`config.mk`:
```
export PLATFORM = ihp-sg13g2
export DESIGN_NAME = ofs_plat_ccip_c0tx_req_buf
export DESIGN_NICKNAME = d
export VERILOG_FILES = /design/src/rtl/ofs_plat_ccip_c0tx_req_buf_pkg.sv /design/src/rtl/ofs_plat_prim_fifo_lutram.sv /design/src/rtl/ofs_plat_ccip_c0tx_req_buf.sv
export SDC_FILE = /design/constraint.sdc
export NUM_CORES = 1
export LEC_CHECK = 0
export ABC_CLOCK_PERIOD_IN_PS = 3200
export BUFFER_PORTS_ARGS = -buffer_cell sg13g2_buf_2
export CAP_MARGIN = 25
export CORE_MARGIN = 18
export CORE_UTILIZATION = 60
export CTS_BUF_LIST = sg13g2_buf_8
export DETAILED_ROUTE_END_ITERATION = 8
export GPL_ROUTABILITY_DRIVEN = 0
export PLACE_DENSITY_LB_ADDON = 0.08
export SLEW_MARGIN = 10
export SYNTH_ARGS = -nofsm -noshare
export SYNTH_HDL_FRONTEND = slang
export SYNTH_SLANG_ARGS = --single-unit
```
`constraint.sdc`:
```
create_clock -name clk -period 3.2 [get_ports clk]
set_clock_uncertainty 0.2 [all_clocks]
set_input_delay 0.64 -clock clk [delete_from_list [all_inputs] [get_ports clk]]
set_output_delay 0.64 -clock clk [all_outputs]
set_load 0.02 [all_outputs]
```
`src/rtl/ofs_plat_ccip_c0tx_req_buf_pkg.sv`:
```
// Shared definitions for the buffered CCI-P channel 0 read-request stage:
// header layout, default sizes and the occupancy counter type.
package ofs_plat_ccip_c0tx_req_buf_pkg;

    // Channel 0 memory read-request header, MSB first as it appears on sTx.c0.hdr.
    typedef struct packed {
        logic [1:0]  vc_sel;
        logic [1:0]  rsvd1;
        logic [1:0]  cl_len;
        logic [3:0]  req_type;
        logic [5:0]  rsvd0;
        logic [41:0] address;
        logic [15:0] mdata;
    } t_c0tx_req_hdr;

    localparam int C0TX_HDR_WIDTH = $bits(t_c0tx_req_hdr);
    localparam int C0TX_BUF_DEPTH = 8;

    // Counter width that can represent every value 0..depth inclusive.
    function automatic int c0tx_cnt_width(input int depth);
        return $clog2(depth) + 1;
    endfunction

    typedef logic [c0tx_cnt_width(C0TX_BUF_DEPTH)-1:0] t_c0tx_buf_cnt;

endpackage

```
`src/rtl/ofs_plat_prim_fifo_lutram.sv`:
```
// DEPTH x WIDTH storage with registered pointers and a combinational read at
// the read pointer. Flow control (full/empty) is the caller's responsibility.
module ofs_plat_prim_fifo_lutram #(
    parameter int DEPTH = 8,
    parameter int WIDTH = 74
) (
    input  logic             clk,
    input  logic             reset,
    input  logic             i_wr_en,
    input  logic [WIDTH-1:0] i_wr_data,
    input  logic             i_rd_en,
    output logic [WIDTH-1:0] o_rd_data
);
    localparam int PTR_W = $clog2(DEPTH);

    logic [WIDTH-1:0] r_mem [DEPTH];
    logic [PTR_W-1:0] r_wr_ptr;
    logic [PTR_W-1:0] r_rd_ptr;

    // Storage array; left unreset so it maps onto distributed RAM.
    always_ff @(posedge clk) begin
        if (i_wr_en) begin
            r_mem[r_wr_ptr] <= i_wr_data;
        end
    end

    // Pointers wrap naturally because DEPTH is a power of two.
    always_ff @(posedge clk or posedge reset) begin
        if (reset) begin
            r_wr_ptr <= {PTR_W{1'b0}};
            r_rd_ptr <= {PTR_W{1'b0}};
        end else begin
            if (i_wr_en) begin
                r_wr_ptr <= r_wr_ptr + PTR_W'(1);
            end
            if (i_rd_en) begin
                r_rd_ptr <= r_rd_ptr + PTR_W'(1);
            end
        end
    end

    assign o_rd_data = r_mem[r_rd_ptr];

endmodule

```
`src/rtl/ofs_plat_ccip_c0tx_req_buf.sv`:
```
// Buffered CCI-P c0 Tx read-request stage: AFU valid/ready push side, FIFO,
// and registered issue toward the FIU that stops while c0TxAlmFull is high.
module ofs_plat_ccip_c0tx_req_buf
    import ofs_plat_ccip_c0tx_req_buf_pkg::*;
#(
    parameter int DEPTH     = C0TX_BUF_DEPTH,
    parameter int HDR_WIDTH = C0TX_HDR_WIDTH,
    parameter int CNT_WIDTH = 16
) (
    input  logic                   clk,
    input  logic                   reset,
    input  logic                   afu_req_valid,
    input  logic [HDR_WIDTH-1:0]   afu_req_hdr,
    output logic                   afu_req_ready,
    output logic                   fiu_c0Tx_valid,
    output logic [HDR_WIDTH-1:0]   fiu_c0Tx_hdr,
    input  logic                   fiu_c0TxAlmFull,
    output logic [$clog2(DEPTH):0] occupancy,
    output logic [CNT_WIDTH-1:0]   issued_cnt
);
    localparam int OCC_W = c0tx_cnt_width(DEPTH);

    logic [OCC_W-1:0]     r_occ;
    logic                 r_valid;
    logic [HDR_WIDTH-1:0] r_hdr;
    logic [CNT_WIDTH-1:0] r_issued_cnt;

    logic                 w_ready;
    logic                 w_push;
    logic                 w_issue_go;
    logic [HDR_WIDTH-1:0] w_rd_data;

    // Full blocks pushes even when a pop happens the same cycle (no bypass).
    assign w_ready    = (r_occ != OCC_W'(DEPTH));
    assign w_push     = afu_req_valid && w_ready;
    assign w_issue_go = (r_occ != {OCC_W{1'b0}}) && !fiu_c0TxAlmFull;

    ofs_plat_prim_fifo_lutram #(
        .DEPTH (DEPTH),
        .WIDTH (HDR_WIDTH)
    ) u_fifo (
        .clk       (clk),
        .reset     (reset),
        .i_wr_en   (w_push),
        .i_wr_data (afu_req_hdr),
        .i_rd_en   (w_issue_go),
        .o_rd_data (w_rd_data)
    );

    // Entry count: simultaneous push and pop cancel out.
    always_ff @(posedge clk or posedge reset) begin
        if (reset) begin
            r_occ <= {OCC_W{1'b0}};
        end else begin
            case ({w_push, w_issue_go})
                2'b10:   r_occ <= r_occ + OCC_W'(1);
                2'b01:   r_occ <= r_occ - OCC_W'(1);
                default: r_occ <= r_occ;
            endcase
        end
    end

    // FIU-facing registers: valid is a one-cycle pulse, header holds between issues.
    always_ff @(posedge clk or posedge reset) begin
        if (reset) begin
            r_valid <= 1'b0;
            r_hdr   <= {HDR_WIDTH{1'b0}};
        end else begin
            r_valid <= w_issue_go;
            if (w_issue_go) begin
                r_hdr <= w_rd_data;
            end
        end
    end

    // Issued-request counter, wraps at its width.
    always_ff @(posedge clk or posedge reset) begin
        if (reset) begin
            r_issued_cnt <= {CNT_WIDTH{1'b0}};
        end else if (w_issue_go) begin
            r_issued_cnt <= r_issued_cnt + CNT_WIDTH'(1);
        end
    end

    assign afu_req_ready  = w_ready;
    assign fiu_c0Tx_valid = r_valid;
    assign fiu_c0Tx_hdr   = r_hdr;
    assign occupancy      = r_occ;
    assign issued_cnt     = r_issued_cnt;

endmodule

```
`ihp-sg13g2_excerpts/config.mk`:
```
# Excerpt of ihp-sg13g2/config.mk
# A value set with ?= is a default, which the design's own settings replace.
export DONT_USE_CELLS += \
sg13g2_lgcp_1 \
sg13g2_sighold \
sg13g2_slgcp_1 \
sg13g2_dfrbp_2
export IO_PLACER_V ?= Metal2
export IO_PLACER_H ?= Metal3
export MIN_ROUTING_LAYER    ?= Metal2
export MAX_ROUTING_LAYER    ?= Metal5
```
`ihp-sg13g2_excerpts/tech.lef`:
```
# Excerpt of ihp-sg13g2/lef/sg13g2_tech.lef
LAYER Metal2
  TYPE ROUTING ;
  DIRECTION VERTICAL ;
  PITCH 0.48 ;
  WIDTH 0.20 ;
END Metal2
LAYER Metal3
  TYPE ROUTING ;
  DIRECTION HORIZONTAL ;
  PITCH 0.42 ;
  WIDTH 0.20 ;
END Metal3
LAYER Metal4
  TYPE ROUTING ;
  DIRECTION VERTICAL ;
  PITCH 0.48 ;
  WIDTH 0.20 ;
END Metal4
LAYER Metal5
  TYPE ROUTING ;
  DIRECTION HORIZONTAL ;
  PITCH 0.42 ;
  WIDTH 0.20 ;
END Metal5
# Excerpt of ihp-sg13g2/lef/sg13g2_stdcell.lef
SITE CoreSite
  CLASS CORE ;
  SIZE 0.48 BY 3.78 ;
END CoreSite
```
`ihp-sg13g2_excerpts/setRC.tcl`:
```
# Excerpt of ihp-sg13g2/setRC.tcl
# Resistance in kohm and capacitance in pF, per um of wire. Final timing uses extracted values instead.
set_layer_rc -layer Metal2 -resistance 2.53519E-03 -capacitance 1.69121E-04
set_layer_rc -layer Metal3 -resistance 1.54329E-03 -capacitance 1.82832E-04
set_layer_rc -layer Metal4 -resistance 6.31424E-04 -capacitance 1.66454E-04
set_layer_rc -layer Metal5 -resistance 6.84051E-04 -capacitance 8.57431E-05
set_wire_rc -signal -resistance 2.07259E-03 -capacitance 1.73072E-04
set_wire_rc -clock -resistance 2.48603E-03 -capacitance 1.44812E-04
```
`ihp-sg13g2_excerpts/cells.lib`:
```
/* Parts of the Liberty data used for synthesis and timing (excerpt, values as in the source).
   Cells: for some kinds of gate, the type with the most instances after synthesis of the first run.
   Some cells of the worst setup path after layout of the first run are included. Some of that
   path's arcs have their delay table, in full. Other cells, attributes and tables are omitted. */
/* ihp-sg13g2/lib/sg13g2_stdcell_typ_1p20V_25C.lib */
library (sg13g2_stdcell_typ_1p20V_25C) {
  delay_model : table_lookup;
  capacitive_load_unit (1,pf);
  leakage_power_unit : "1pW";
  time_unit : "1ns";
  voltage_unit : "1V";
  nom_temperature : 25;
  nom_voltage : 1.2;
  operating_conditions (sg13g2_stdcell_typ_1p20V_25C) {
    process : 1;
    temperature : 25;
    voltage : 1.2;
  }
  lu_table_template (TIMING_DELAY_7x7ds1) {
    variable_1 : input_net_transition;
    variable_2 : total_output_net_capacitance;
  }
  cell (sg13g2_a21oi_1) {
    area : 9.072;
    cell_leakage_power : 114.477;
    pin (Y) {
      direction : "output";
      function : "!((A1*A2)+B1)";
      max_capacitance : 0.3;
    }
    pin (A1) {
      direction : "input";
      capacitance : 0.00301392;
    }
    pin (A2) {
      direction : "input";
      capacitance : 0.00304949;
    }
    pin (B1) {
      direction : "input";
      capacitance : 0.00287829;
    }
  }
  cell (sg13g2_buf_1) {
    area : 7.2576;
    cell_leakage_power : 110.317;
    pin (X) {
      direction : "output";
      function : "A";
      max_capacitance : 0.3;
    }
    pin (A) {
      direction : "input";
      capacitance : 0.00226339;
    }
  }
  cell (sg13g2_buf_8) {
    area : 23.5872;
    pin (X) {
      direction : "output";
      function : "A";
      max_capacitance : 2.4;
      timing () {
        related_pin : "A";
        timing_sense : positive_unate;
        timing_type : combinational;
        cell_rise (TIMING_DELAY_7x7ds1) {
          index_1 ("0.0186, 0.0966, 0.174, 0.3294, 0.6408, 1.263, 2.5074");
          index_2 ("0.001, 0.1872, 0.312, 0.5184, 0.864, 1.44, 2.4");
          values ( \
            "0.0558704, 0.128711, 0.172578, 0.244419, 0.365035, 0.565099, 0.898737", \
            "0.0936785, 0.167695, 0.211413, 0.283443, 0.403843, 0.604508, 0.938082", \
            "0.118276, 0.194256, 0.23788, 0.309986, 0.430223, 0.630608, 0.964049", \
            "0.153844, 0.234287, 0.277558, 0.348997, 0.468887, 0.668695, 1.00243", \
            "0.202884, 0.292883, 0.335451, 0.406911, 0.526009, 0.725633, 1.05896", \
            "0.269509, 0.377137, 0.419155, 0.489546, 0.608051, 0.806617, 1.13888", \
            "0.359444, 0.487487, 0.536873, 0.606497, 0.725066, 0.923544, 1.25452" \
          );
        }
      }
    }
    pin (A) {
      direction : "input";
      capacitance : 0.00856578;
    }
  }
  cell (sg13g2_dfrbpq_1) {
    area : 48.9888;
    cell_leakage_power : 510.516;
    pin (Q) {
      direction : "output";
      function : "IQ";
      max_capacitance : 0.3;
      timing () {
        related_pin : "CLK";
        timing_sense : non_unate;
        timing_type : rising_edge;
        cell_rise (TIMING_DELAY_7x7ds1) {
          index_1 ("0.0186, 0.0966, 0.174, 0.3294, 0.6408, 1.263, 2.5074");
          index_2 ("0.001, 0.0234, 0.039, 0.0648, 0.108, 0.18, 0.3");
          values ( \
            "0.156312, 0.221556, 0.264872, 0.336742, 0.456284, 0.655461, 0.98727", \
            "0.193883, 0.259702, 0.303134, 0.374646, 0.494267, 0.693571, 1.02603", \
            "0.219552, 0.28525, 0.328671, 0.400172, 0.519756, 0.718981, 1.05283", \
            "0.258003, 0.323679, 0.367198, 0.438686, 0.558207, 0.75734, 1.0894", \
            "0.313349, 0.378983, 0.422406, 0.494019, 0.613563, 0.812697, 1.14462", \
            "0.389671, 0.455303, 0.498808, 0.570266, 0.689911, 0.889149, 1.22102", \
            "0.492522, 0.55849, 0.601935, 0.673454, 0.793027, 0.992345, 1.32417" \
          );
        }
      }
    }
    pin (CLK) {
      direction : "input";
      capacitance : 0.00276968;
    }
    pin (D) {
      direction : "input";
      capacitance : 0.00141962;
    }
    pin (RESET_B) {
      direction : "input";
      capacitance : 0.00508666;
    }
    ff (IQ,IQN) {
      clear : "RESET_B'";
      clocked_on : "CLK";
      next_state : "D";
    }
  }
  cell (sg13g2_mux2_1) {
    area : 18.144;
    cell_leakage_power : 246.339;
    pin (X) {
      direction : "output";
      function : "(!S*A0)+(S*A1)";
      max_capacitance : 0.3;
    }
    pin (A0) {
      direction : "input";
      capacitance : 0.00278055;
    }
    pin (A1) {
      direction : "input";
      capacitance : 0.00288461;
    }
    pin (S) {
      direction : "input";
      capacitance : 0.00505031;
    }
  }
  cell (sg13g2_nor2_1) {
    area : 7.2576;
    cell_leakage_power : 82.9235;
    pin (Y) {
      direction : "output";
      function : "!(A+B)";
      max_capacitance : 0.3;
      timing () {
        related_pin : "B";
        timing_sense : negative_unate;
        timing_type : combinational;
        cell_rise (TIMING_DELAY_7x7ds1) {
          index_1 ("0.0186, 0.0966, 0.174, 0.3294, 0.6408, 1.263, 2.5074");
          index_2 ("0.001, 0.0234, 0.039, 0.0648, 0.108, 0.18, 0.3");
          values ( \
            "0.0354437, 0.167884, 0.257977, 0.406183, 0.654438, 1.06774, 1.75696", \
            "0.0583183, 0.203188, 0.293381, 0.442158, 0.690831, 1.10461, 1.79402", \
            "0.0706742, 0.236449, 0.327929, 0.476635, 0.725244, 1.14, 1.82824", \
            "0.0875366, 0.294866, 0.395804, 0.54924, 0.798443, 1.21217, 1.90141", \
            "0.110238, 0.382659, 0.507416, 0.682432, 0.944948, 1.36212, 2.05097", \
            "0.139966, 0.503209, 0.664244, 0.885028, 1.19355, 1.64636, 2.34522", \
            "0.178398, 0.659607, 0.878351, 1.16965, 1.5666, 2.11326, 2.89652" \
          );
        }
      }
    }
    pin (A) {
      direction : "input";
      capacitance : 0.00304068;
    }
    pin (B) {
      direction : "input";
      capacitance : 0.00291906;
    }
  }
}
```
After elaboration in Yosys (flattened, before gate mapping)
Memories as Yosys holds them, arrays and structs flattened. A register that Yosys moved wholly into a read port is not among the register bits.
Cells that the tools add are included.
W data, S select, Z words.
{ "word_totals": {"reg_bits": 27, "mem_bits_rw": 592, "output_inout_bits": 96, "wordCells": 22, "mem_count": 1} }
{ "classes": {"addsub": 5, "n_eq_ne": 3, "n_mux": 3, "reduce_logical": 5} }
{ "mem_list": {"columns": ["name", "words", "word_bits", "rd", "rd_ports_with_merged_regs", "write_ports", "line_no", "text"], "rows": [
  ["u_fifo.r_mem", 8, 74, 1, 1, 1, "ofs_plat_prim_fifo_lutram.sv:16", "logic [WIDTH-1:0] r_mem [DEPTH];"]
]} }
{ "ops": {"columns": ["op", "n"], "rows": [
  ["$add A16 B1 Y16 const B", 1],
  ["$pmux W4 S2", 1],
  ["$add A3 B1 Y3 const B", 2],
  ["$add A4 B1 Y4 const B", 1],
  ["$ne A4 B4 Y1 const B", 1],
  ["$reduce_bool A4 Y1", 1],
  ["$sub A4 B1 Y4 const B", 1],
  ["$eq A2 B1 Y1 const B", 1],
  ["$eq A2 B2 Y1 const B", 1],
  ["$logic_and A1 B1 Y1", 2],
  ["$mux W1", 2],
  ["$reduce_bool A2 Y1", 1],
  ["$logic_not A1 Y1", 1]
]} }

Depth between registers and ports, before layout
Gate-level depths: netlist of the first run.
{ "depth": {"word_depth": 4, "ltp_mapped": 9} }

Modules after synthesis
Synthesis of the first run repeated with hierarchy kept, for this count alone.
{ "unflattened": {"hier_cells": 1876, "hier_area_um2": 57148.2} }
{ "modules_own_cells": {"columns": ["module", "instances", "cells_each", "area_each_um2"], "rows": [
  ["ofs_plat_prim_fifo_lutram", 1, 1625, 50186.3],
  ["ofs_plat_ccip_c0tx_req_buf", 1, 251, 6961.9]
]} }

Least setup slack after synthesis of the first run
Ideal clock, no wire load.
{ "synth_path": {"kind": "input-to-reg", "startpoint": "input afu_req_valid", "endpoint": "memory u_fifo.r_mem[0][13]", "t_arrival_ns": 1.499, "path_slack_ns": 1.384, "stages": 9, "n_path_buf": 5, "cell_sequence": "buf_2 inv_2 a21o_2 buf_8 or4_1 buf_4 buf_16 buf_16 mux2_1"} }
{ "synth_between": {"elab_chain_cells": 3} }
{ "synth_rtl": {"columns": ["item", "line_no", "text"], "rows": [
  ["start, declared", "ofs_plat_ccip_c0tx_req_buf.sv:12", "input logic afu_req_valid,"],
  ["$logic_and A1 B1 Y1", "ofs_plat_ccip_c0tx_req_buf.sv:35", "assign w_push = afu_req_valid && w_ready;"],
  ["$mux W1", "ofs_plat_prim_fifo_lutram.sv:22", "if (i_wr_en) begin"],
  ["$mux W1 (not written as such)", "ofs_plat_prim_fifo_lutram.sv:23", "r_mem[r_wr_ptr] <= i_wr_data;"],
  ["end, declared", "ofs_plat_prim_fifo_lutram.sv:16", null]
]} }
No other way between the ends.

Final worst setup path of the first run
{ "layout_path": {"startpoint": "register r_occ[1] (netlist: occupancy[1])", "endpoint": "register r_hdr[34] (netlist: fiu_c0Tx_hdr[34]), read port of u_fifo.r_mem"} }
{ "layout_between": {"elab_chain_cells": 2} }
{ "layout_rtl": {"columns": ["item", "line_no", "text"], "rows": [
  ["start, declared", "ofs_plat_ccip_c0tx_req_buf.sv:23", "logic [OCC_W-1:0] r_occ;"],
  ["start signal, assigned", "ofs_plat_ccip_c0tx_req_buf.sv:53", "r_occ <= {OCC_W{1'b0}};"],
  ["start signal, assigned", "ofs_plat_ccip_c0tx_req_buf.sv:56", "2'b10: r_occ <= r_occ + OCC_W'(1);"],
  ["start signal, assigned", "ofs_plat_ccip_c0tx_req_buf.sv:57", "2'b01: r_occ <= r_occ - OCC_W'(1);"],
  ["$reduce_bool A4 Y1", "ofs_plat_ccip_c0tx_req_buf.sv:36", "assign w_issue_go = (r_occ != {OCC_W{1'b0}}) && !fiu_c0TxAlmFull;"],
  ["$logic_and A1 B1 Y1", "ofs_plat_ccip_c0tx_req_buf.sv:36", null],
  ["end, declared", "ofs_plat_ccip_c0tx_req_buf.sv:25", "logic [HDR_WIDTH-1:0] r_hdr;"]
]} }
No other way between the ends.
A chain may end at the register's enable or synchronous reset.

Cells and area after synthesis of the first run, for the excerpt's cell types
{ "synth_cells_by_type": {"columns": ["lib_cell", "n", "total_area_um2"], "rows": [
  ["dfrbpq_1", 693, 33949.2],
  ["mux2_1", 593, 10759.4],
  ["a21oi_1", 153, 1388.0],
  ["buf_1", 104, 754.8],
  ["nor2_1", 77, 558.8],
  ["buf_8", 40, 943.5],
  ["other types (26)", 395, 9006.7],
  ["total", 2055, 57360.4]
]} }

Worst setup path after layout of the first run, arc by arc
Extracted parasitics: loads include the wires, and delays are computed at the effective capacitance, not at the whole load.
{ "layout_launch": {"kind": "reg-to-reg", "launch_clk_at_ns": 0.3923} }
{ "layout_path_arcs": {"columns": ["lib_cell", "pins", "edges", "input_wire_delay_ns", "in_slew_ns", "fanout", "load_pF", "cell_delay_ns", "t_out_ns"], "rows": [
  ["dfrbpq_1", "CLK to Q", "rise to rise", 0.0000, 0.0336, 2, 0.0094, 0.1881, 0.5805],
  ["buf_1", "A to X", "rise to rise", 0.0001, 0.0479, 8, 0.0401, 0.1745, 0.7550],
  ["nor4_2", "B to Y", "rise to fall", 0.0002, 0.1683, 3, 0.0193, 0.1124, 0.8676],
  ["nor2_1", "B to Y", "fall to rise", 0.0005, 0.0726, 5, 0.0690, 0.4539, 1.3220],
  ["buf_8", "A to X", "rise to rise", 0.0020, 0.5714, 7, 0.0749, 0.2261, 1.5502],
  ["buf_1", "A to X", "rise to rise", 0.0024, 0.0670, 6, 0.0248, 0.1402, 1.6929],
  ["buf_2", "A to X", "rise to rise", 0.0002, 0.1074, 7, 0.0272, 0.1375, 1.8306],
  ["buf_1", "A to X", "rise to rise", 0.0004, 0.0667, 8, 0.0338, 0.1650, 1.9960],
  ["nor2_1", "B to Y", "rise to fall", 0.0006, 0.1434, 1, 0.0072, 0.0750, 2.0717],
  ["a21oi_1", "B1 to Y", "fall to rise", 0.0001, 0.0507, 1, 0.0050, 0.0802, 2.1520]
]} }
{ "layout_capture": {"t_arrival_ns": 2.1520, "t_required_ns": 3.2615, "path_slack_ns": 1.1095} }

==> metrics.yaml, run 1 <==
grt_pass1_wl_um: 143300
avgSynthCellArea_um2: 27.91
slew_headroom: 0.7721
drc: 0
ys.flop_type: "dfrbpq_1"
worstPathRequired_ps: 3260
initial_core_util: 0.6070
netlist_area_um2: 57360
path_cells: "buf_1 -> nor4_2 -> nor2_1 -> buf_8 -> buf_1 -> buf_2 -> buf_1 -> nor2_1 -> a21oi_1"
cts_tree: "built"
root_buffer: "buf_8"
grt_util_all_layers: 0.1022
cp-start-kind: "register"
cpMaxStageDelayCell: "nor2_1"
cts_max_level: 4
synth-seq-cells: 693
wl_um: 93610
firstDrtPassIters: 5
grt_antenna_before_repair: 1
powerDensity_nw_per_um2: 517.1
syn2layout_area_growth_pct: 12.09
timing.final.crit_share: 0.6533
violations: "fanout limit"
crit_cells: 9
path_class: "register to register"
ios: 174
post_drt_via_cell_ratio: 5.910
rsz0062_at_grt: "no"
yosysSeqAreaShare: 0.5919
cpPeakStageDelay_ps: 450
cts_setup_buffers: 0
maxSlewViolCount: 0
clockBufferDepth: 3
dr_wl_metal4_um: 468
drv_cap: 0
numCtsBuffers: 104
synthesis.instances: 2055
status: "finished with violations"
wl_metal2_um: 50750
finish.utilization: 0.6804
fin_crit_ps: 2091
grt_max_degree: 17
cts_hold_buf: 0
fmax_ghz: 0.4783
synth.distinct_cells: 32
yosys_warnings: 1
total_power_mw: 33.25
cp-end-kind: "register"
drv_fanout: 1
setup_tns_ps: 0
vias: 17350
n_antenna_cell: 0
die-area_um2: 119200
grt-ovfl-total: 0
hold_path_depth: 1
clk_pin_slew_ps: 30
clk_latency_ps: 390
drt_iter0_markers: 613
crit_buf_inv: 5
drive_above_1_share: 0.1124
dp_hpwl_um: 70340
worst_slew_pin_slew_ps: 571.4
rows: 81
p_leak_nw: 2331
wire_per_inst_um: 31.88
core_area_um2: 94500
fp.dieW_um: 345.2
crit_arrival_ps: 2150
route.metal3.wl_um: 42370
clock_sinks: 693
peakVddDrop_mv: 7.489
fin_nets: 3006
taps: 0
ctsResizeCount: 0
reg2reg_depth: 9
crit_family: "buffers and inverters"
grt_pass1_vias: 19420
hp-class: "register to register"
fp.dieH_um: 345.2
finalSetupViolCount: 0
portBuffers: 173
crit_top_cell: "buf_1"
final_antenna_net_count: 0
worstPathMaxFanout: 8
hold_viol: 0
-- cell usage in the layout, fill, tap and decap left out, drive strengths merged --
cell type / count
a21o: 1
a21oi: 154
and2: 1
and3: 1
and4: 1
buf: 518
dfrbpq: 693
inv: 7
mux2: 593
mux4: 148
nand2: 14
nand2b: 2
nand3: 11
nand3b: 1
nand4: 7
nor2: 77
nor2b: 74
nor3: 5
nor4: 4
o21ai: 6
or2: 1
or4: 2
tiehi: 592
xnor2: 20
xor2: 3
-- cell usage after synthesis, drive strengths merged, types with 7 or more instances --
library cell,number,area share
dfrbpq,693,0.59
mux2,593,0.19
buf,228,0.059
a21oi,154,0.024
mux4,148,0.098
nor2,77,0.0097
nor2b,74,0.012
xnor2,20,0.0051
nand2,14,0.0018
nand3,11,0.0017
inv,7,0.00070
nand4,7,0.0013
-- per-layer routing --
| layer | vias to the layer above | part of all wire | track usage |
|---|---|---|---|
| Metal1 | 9279 | - | - |
| Metal2 | 7976 | 0.54 | 0.2466 |
| Metal3 | 96 | 0.45 | 0.1692 |
| Metal4 | 2 | 0.0050 | 0 |
| Metal5 | - | 0.00015 | 0 |
-- power by group --
part	switching, mW	internal, mW
clock	2.10	2.62
sequential	1.50	17.6
combinational	3.74	5.67
total	7.35	25.9
-- worst paths after layout --
check | slack [ps] | startpoint | to
min in group asynchronous | 650 | reset | fiu_c0Tx_hdr[5]
worst max-delay path | 1110 | occupancy[1] | fiu_c0Tx_hdr[34]
max in group asynchronous | 1600 | reset | fiu_c0Tx_hdr[50]
worst min register to register | 90 | issued_cnt[15] | issued_cnt[15]
worst max register to register | 1110 | occupancy[1] | fiu_c0Tx_hdr[34]
worst min-delay path | 90 | issued_cnt[15] | issued_cnt[15]
-- area by class of cell --
type | instances | area, um^2
repair buffers | 404 | 3355
fillers | 4063 | 30210
tie cells | 592 | 4296
inverters | 7 | 39.92
clock buffers | 114 | 2689
flip-flops and latches | 693 | 33950
multi-input cells | 1126 | 19960
-- worst reg2reg max path, stage delays in order, from the launching register on --
cell and delay (ps):
dfrbpq_1 190, buf_1 170, nor4_2 110, nor2_1 450
buf_8 230, buf_1 140, buf_2 140, buf_1 170
nor2_1 80, a21oi_1 80
-- sequential cells by signal, summed over array words and instances, names as in the netlist --
signal,count
fiu_c0Tx_hdr,74
issued_cnt,16
fiu_c0Tx_valid,1
u_fifo.r_wr_ptr,3
occupancy,4
u_fifo.r_mem,592
u_fifo.r_rd_ptr,3
-- per-stage QoR --
stage                     hold WS, ps  cells  cell area [um^2]  setup WS (ps)
after global routing            114.2   2936             64290          880.8
after floorplan                 98.56   2646             61650          413.7
final                           92.41   2936             64290           1109
after global placement          73.85   2822             61600          821.1
after detailed placement        87.99   2822             61600          810.4
after CTS                       98.01   2936             64290           1029
-- kinds of logic (layout without fill, tap and decap cells) --
| family | count (synthesis) | in the layout | share of synthesized area |
|---|---|---|---|
| XOR/XNOR | 23 | 23 | 0.005820 |
| buffers and inverters | 235 | 525 | 0.05997 |
| AO/OA/AOI/OAI | 161 | 161 | 0.02565 |
| flip-flops | 693 | 693 | 0.5919 |
| other | 1 | 592 | 0.0001265 |
| multiplexers | 741 | 741 | 0.2859 |
| AND/OR/NAND/NOR | 201 | 201 | 0.03068 |
(Power assumes the default switching activity.)
==> run 2, diff against run 1 <==
- ABC_AREA: not set -> 1
- ABC_CLOCK_PERIOD_IN_PS: 3200 -> 2100
- clock period: 3.2 -> 2.1 ns (I/O delays scaled with it)
==> run 2 against run 1 <==
Compared with the run above:
- the flow still finishes with violations (fanout limit)
- wire length grew 17%
- cell area is 5.0% higher
- synthesized area shrank 1.6%
- core utilization increased by 4.8 points
- final cell count is 53% higher
- clock power is 53% higher
- critical path depth increased by 3
- non-clock buffer count is 290 higher
- largest power group unchanged
==> metrics.yaml, run 2 <==
largest_register_ff_count: 592
cp-start-kind: "register"
slew_headroom: 0.8521
avgSynthCellArea_um2: 16.79
fin_nets: 4571
core_area_um2: 92610
fmax_ghz: 0.5124
yosysSeqAreaShare: 0.6012
dp_hpwl_um: 84420
drt_iter0_markers: 1311
grt_util_all_layers: 0.1208
powerDensity_nw_per_um2: 710.1
grt_pass1_wl_um: 170900
synthTopCellsByArea: "dfrbpq_1, o21ai_1, nand2_1, a21oi_1, nand3_1"
netlist_area_um2: 56470
worstPathMaxFanout: 8
worstPathRequired_ps: 2160
cts_setup_buffers: 0
grt_pass1_vias: 25980
yosysTopAreaCell: "dfrbpq_1"
syn2layout_area_growth_pct: 19.53
peakVddDrop_mv: 26.40
grt_max_degree: 17
path_class: "register to register"
hold_viol: 0
fp.dieW_um: 342.8
root_buffer: "buf_8"
fill_cells: 4209
final_antenna_net_count: 0
p_leak_nw: 1961
maxSlewViolCount: 0
post_drt_via_cell_ratio: 5.628
clk_pin_slew_ps: 30
drc: 0
yosysTopAreaCellShare: 0.6012
n_antenna_cell: 0
synthesis.instances: 3363
initial_core_util: 0.6098
grt-ovfl-total: 0
regMostFlops: "u_fifo.r_mem"
vias: 25330
clk_latency_ps: 400
hp-class: "input port to register"
wl_um: 109200
cts_max_level: 4
setup_tns_ps: 0
grt_antenna_before_repair: 0
yosys_warnings: 1
rows: 80
drv_cap: 0
portBuffers: 173
finalSetupViolCount: 0
fin_crit_ps: 1952
status: "finished with violations"
rsz0062_at_grt: "no"
worst_slew_pin_slew_ps: 370.7
synth.distinct_cells: 25
ys.flop_type: "dfrbpq_1"
cts_tree: "built"
die-area_um2: 117500
synth-seq-cells: 693
taps: 0
ios: 174
synth_common_cells: "o21ai_1, dfrbpq_1, nand2_1"
clock_sinks: 693
crit_arrival_ps: 2010
clockBufferDepth: 3
total_power_mw: 47.93
drive_above_1_share: 0.09309
firstDrtPassIters: 6
fp.dieH_um: 342.8
violations: "fanout limit"
timing.final.crit_share: 0.9294
post-synth-top-count-cell: "o21ai_1"
wire_per_inst_um: 24.27
cp-end-kind: "register"
final_cell_mix: "o21ai_1, dfrbpq_1, nand2_1, tiehi, buf_1"
final_common_cell: "o21ai_1"
drv_fanout: 1
numCtsBuffers: 104
==> run 2: cell count changes in the layout (fill, tap and decap cells not counted), moves of 148 or more <==
cell     delta
mux4_1    -148
mux2_1    -593
nand3_1   +197
nand2_1   +606
a21oi_1   +168
inv_1     +298
o21ai_1   +739
==> run 2: area by class of cell <==
| cell class | count | area [um^2] | share of cell area |
|---|---|---|---|
| timing repair buffer | 694 | 6837 | 0.1013 |
| clock buffer | 114 | 2689 | 0.03984 |
| tie | 592 | 4296 | 0.06366 |
| inverter | 307 | 1677 | 0.02484 |
| sequential | 693 | 33950 | 0.5030 |
| multi-input combinational | 2101 | 18050 | 0.2674 |
==> run 2: per-layer routing <==
layer	wire length, um	GRT usage	share of wire
Metal5	21	0	0.00019
Metal4	3015	0.001835	0.028
Metal3	48500	0.1960	0.44
Metal2	57710	0.2947	0.53
==> run 2: critical path: stages (launching register included) <==
cell,delay [ps]
dfrbpq_1,210
inv_1,80
nand3_1,120
nand2b_1,120
nand2_1,140
buf_1,160
nor2_1,80
nand2_1,90
buf_4,160
buf_4,130
buf_1,180
nand2_1,90
o21ai_1,50
==> run 2: path summary, 6_finish.rpt <==
kind                       slack, ps  cells after the start       startpoint                   to
max                              150                     12     occupancy[1]  u_fifo.r_mem[3][42]
max reg2reg                      150                     12     occupancy[1]  u_fifo.r_mem[3][42]
max in group asynchronous       1080                      4            reset     fiu_c0Tx_hdr[49]
min reg2reg                       90                      1   issued_cnt[12]       issued_cnt[12]
min                               40                      3  afu_req_hdr[20]  u_fifo.r_mem[5][20]
min in group asynchronous        140                      2            reset     fiu_c0Tx_hdr[15]
==> run 2: repair_timing <==
item | 4_1_cts | 5_1_grt
gates resized for setup | 0 | 1
endpoints found under the hold margin | 127 | 0
hold buffers | 67 | 0
endpoints found under the setup margin | 0 | 1
==> run 2: power by group <==
| group | switching [mW] | internal [mW] | total (mW) |
|---|---|---|---|
| logic | 7.93 | 4.68 | 12.6 |
| registers | 1.88 | 26.2 | 28.1 |
| clock network | 3.24 | 3.98 | 7.23 |
| total | 13.0 | 34.9 | 47.9 |
==> run 2: kinds of logic (layout without fill, tap and decap cells) <==
kind of cell,count (synthesis),in the layout,share of synthesized area
AO/OA/AOI/OAI,1123,1123,0.1832
buffers and inverters,568,1115,0.07908
XOR/XNOR,21,21,0.005398
AND/OR/NAND/NOR,957,957,0.1310
other,1,592,0.0001285
flip-flops,693,693,0.6012
==> run 2: stage by stage <==
step	std cells	hold WS, ps	util	area [um^2]	setup slack (ps)
global route	4501	2.691	0.7288	67490	9.894
finish	4501	44.37	0.7288	67490	148.3
CTS	4501	8.137	0.7288	67490	161.6
floorplan	3954	65.34	-	60760	388.9
detailed placement	4320	78.32	0.6880	63710	158.2
global placement	4320	76.47	0.6880	63710	176.5
==> run 3, diff against run 2 <==
- CORE_ASPECT_RATIO: not set -> 0.7
==> run 3 against run 2 <==
Compared with the run above:
- the flow still finishes with violations (fanout limit)
- via count fell by 0.11%
- register-to-register slack is essentially flat
- total power grew 0.27%
- first-iteration DRC count increased by 2.9%
- wire length is 1.7% higher
- clock power about the same
==> metrics.yaml, run 3 (synthesis results as in run 2) <==
status: "finished with violations"
violations: "fanout limit"
wl_um: 111100
drt_iter0_markers: 1349
total_power_mw: 48.05
fmax_ghz: 0.5142
crit_top_cell: "buf_1"
p_leak_nw: 1959
post_drt_via_cell_ratio: 5.589
setup_tns_ps: 0
worstPathRequired_ps: 2140
clock_sinks: 693
largest_register_ff_count: 592
taps: 0
fp.dieH_um: 292.7
fin_cells: 4527
grt_max_degree: 17
maxSlewViolCount: 0
slew_headroom: 0.8555
clk_latency_ps: 370
cpPeakStageDelay_ps: 210
rr_endpoint: "u_fifo.r_mem[4][45]"
cts_max_level: 4
final_cell_mix: "o21ai_1, dfrbpq_1, nand2_1, tiehi, buf_1"
reg2reg_depth: 10
path_cells: "inv_1 -> nand3_1 -> nand2b_1 -> nand2_1 -> inv_2 -> nand4_1 -> buf_4 -> buf_1 -> buf_1 -> o21ai_1"
worst_slew_pin_slew_ps: 362.2
n_antenna_cell: 0
finalSetupViolCount: 0
regMostFlops: "u_fifo.r_mem"
ff2ff_setup_slack_ps: 160
drive_above_1_share: 0.09410
grt_util_all_layers: 0.1204
vias: 25300
hp-class: "input port to register"
grt-ovfl-total: 0
fin_crit_ps: 1945
peakVddDrop_mv: 15.58
worstPathMaxFanout: 8
grt_pass1_wl_um: 172200
hold_path_depth: 3
fin_nets: 4597
ios: 174
cp-start-kind: "register"
placedCellCount: 4346
portBuffers: 173
drv_cap: 0
final_antenna_net_count: 0
numCtsBuffers: 104
reg2reg_from: "occupancy[1]"
core_area_um2: 92750
crit_buf_inv: 5
cts_tree: "built"
hold_start: "afu_req_hdr[64]"
final_common_cell: "o21ai_1"
drv_fanout: 1
cp-end-kind: "register"
fp.dieW_um: 402.7
die-area_um2: 117800
crit_family: "buffers and inverters"
cpMaxStageDelayCell: "dfrbpq_1"
hold_path_end: "u_fifo.r_mem[0][64]"
rsz0062_at_grt: "no"
grt_antenna_before_repair: 0
clockBufferDepth: 3
crit_cells: 10
crit_arrival_ps: 1980
powerDensity_nw_per_um2: 711.7
hold_viol: 0
drc: 0
grt_pass1_vias: 25880
timing.final.crit_share: 0.9260
root_buffer: "buf_8"
initial_core_util: 0.6088
path_class: "register to register"
cts_setup_buffers: 0
wire_per_inst_um: 24.53
syn2layout_area_growth_pct: 19.56
firstDrtPassIters: 5
rows: 67
clk_pin_slew_ps: 30
dp_hpwl_um: 86440
-- run 3: cell count changes in the layout (fill, tap and decap cells not counted), moves of 3 or more --
cell,previous run,this run
buf_1,331,352
buf_2,238,253
buf_4,23,26
buf_8,148,136
-- run 3: cell type report --
| class | count | area [um^2] |
|---|---|---|
| multi-input cells | 2101 | 18060 |
| inverters | 307 | 1677 |
| clock buffers | 114 | 2689 |
| fillers | 4305 | 25240 |
| tie cells | 592 | 4296 |
| flip-flops and latches | 693 | 33950 |
| repair buffers | 720 | 6840 |
-- run 3: layer usage --
| layer | track usage | routed length (um) | part of all wire |
|---|---|---|---|
| Metal2 | 0.2756 | 55770 | 0.50 |
| Metal3 | 0.2114 | 52690 | 0.47 |
| Metal4 | 0.0001780 | 2504 | 0.023 |
| Metal5 | 0 | 82 | 0.00074 |
-- run 3: worst max-delay path by stage --
stage,from,endpoint,slack [ps]
global placement,afu_req_valid,u_fifo.r_mem[7][59],120
floorplan,reset,fiu_c0Tx_hdr[0],390
CTS,occupancy[0],u_fifo.r_mem[5][60],100
detailed placement,afu_req_valid,u_fifo.r_mem[7][50],90
finish,occupancy[1],u_fifo.r_mem[4][45],160
global route,occupancy[0],u_fifo.r_mem[4][45],5
-- run 3: worst min-delay path, stage by stage --
cell	delay [ps]
buf_2	90
nand2_1	50
o21ai_1	40
-- run 3: metrics by stage --
step                area (um^2)  hold WS (ps)    util  setup WS [ps]
floorplan                 60760         65.34       -          388.9
global placement          63700         76.41  0.6867          118.0
detailed placement        63710         82.08  0.6869          91.29
CTS                       67430        0.1708  0.7270          103.6
global route              67520         1.032  0.7279          4.517
finish                    67520         61.79  0.7279          155.3
-- run 3: where the power goes --
part | total (mW) | switching, mW | internal, mW
clock | 7.23 | 3.24 | 3.99
combinational | 12.7 | 8.00 | 4.72
sequential | 28.1 | 1.90 | 26.2
-- run 3: timing repair --
item,in CTS,in global routing
endpoints found under the setup margin,0,46
hold buffers,63,4
resized for setup,0,3
endpoints found under the hold margin,104,5
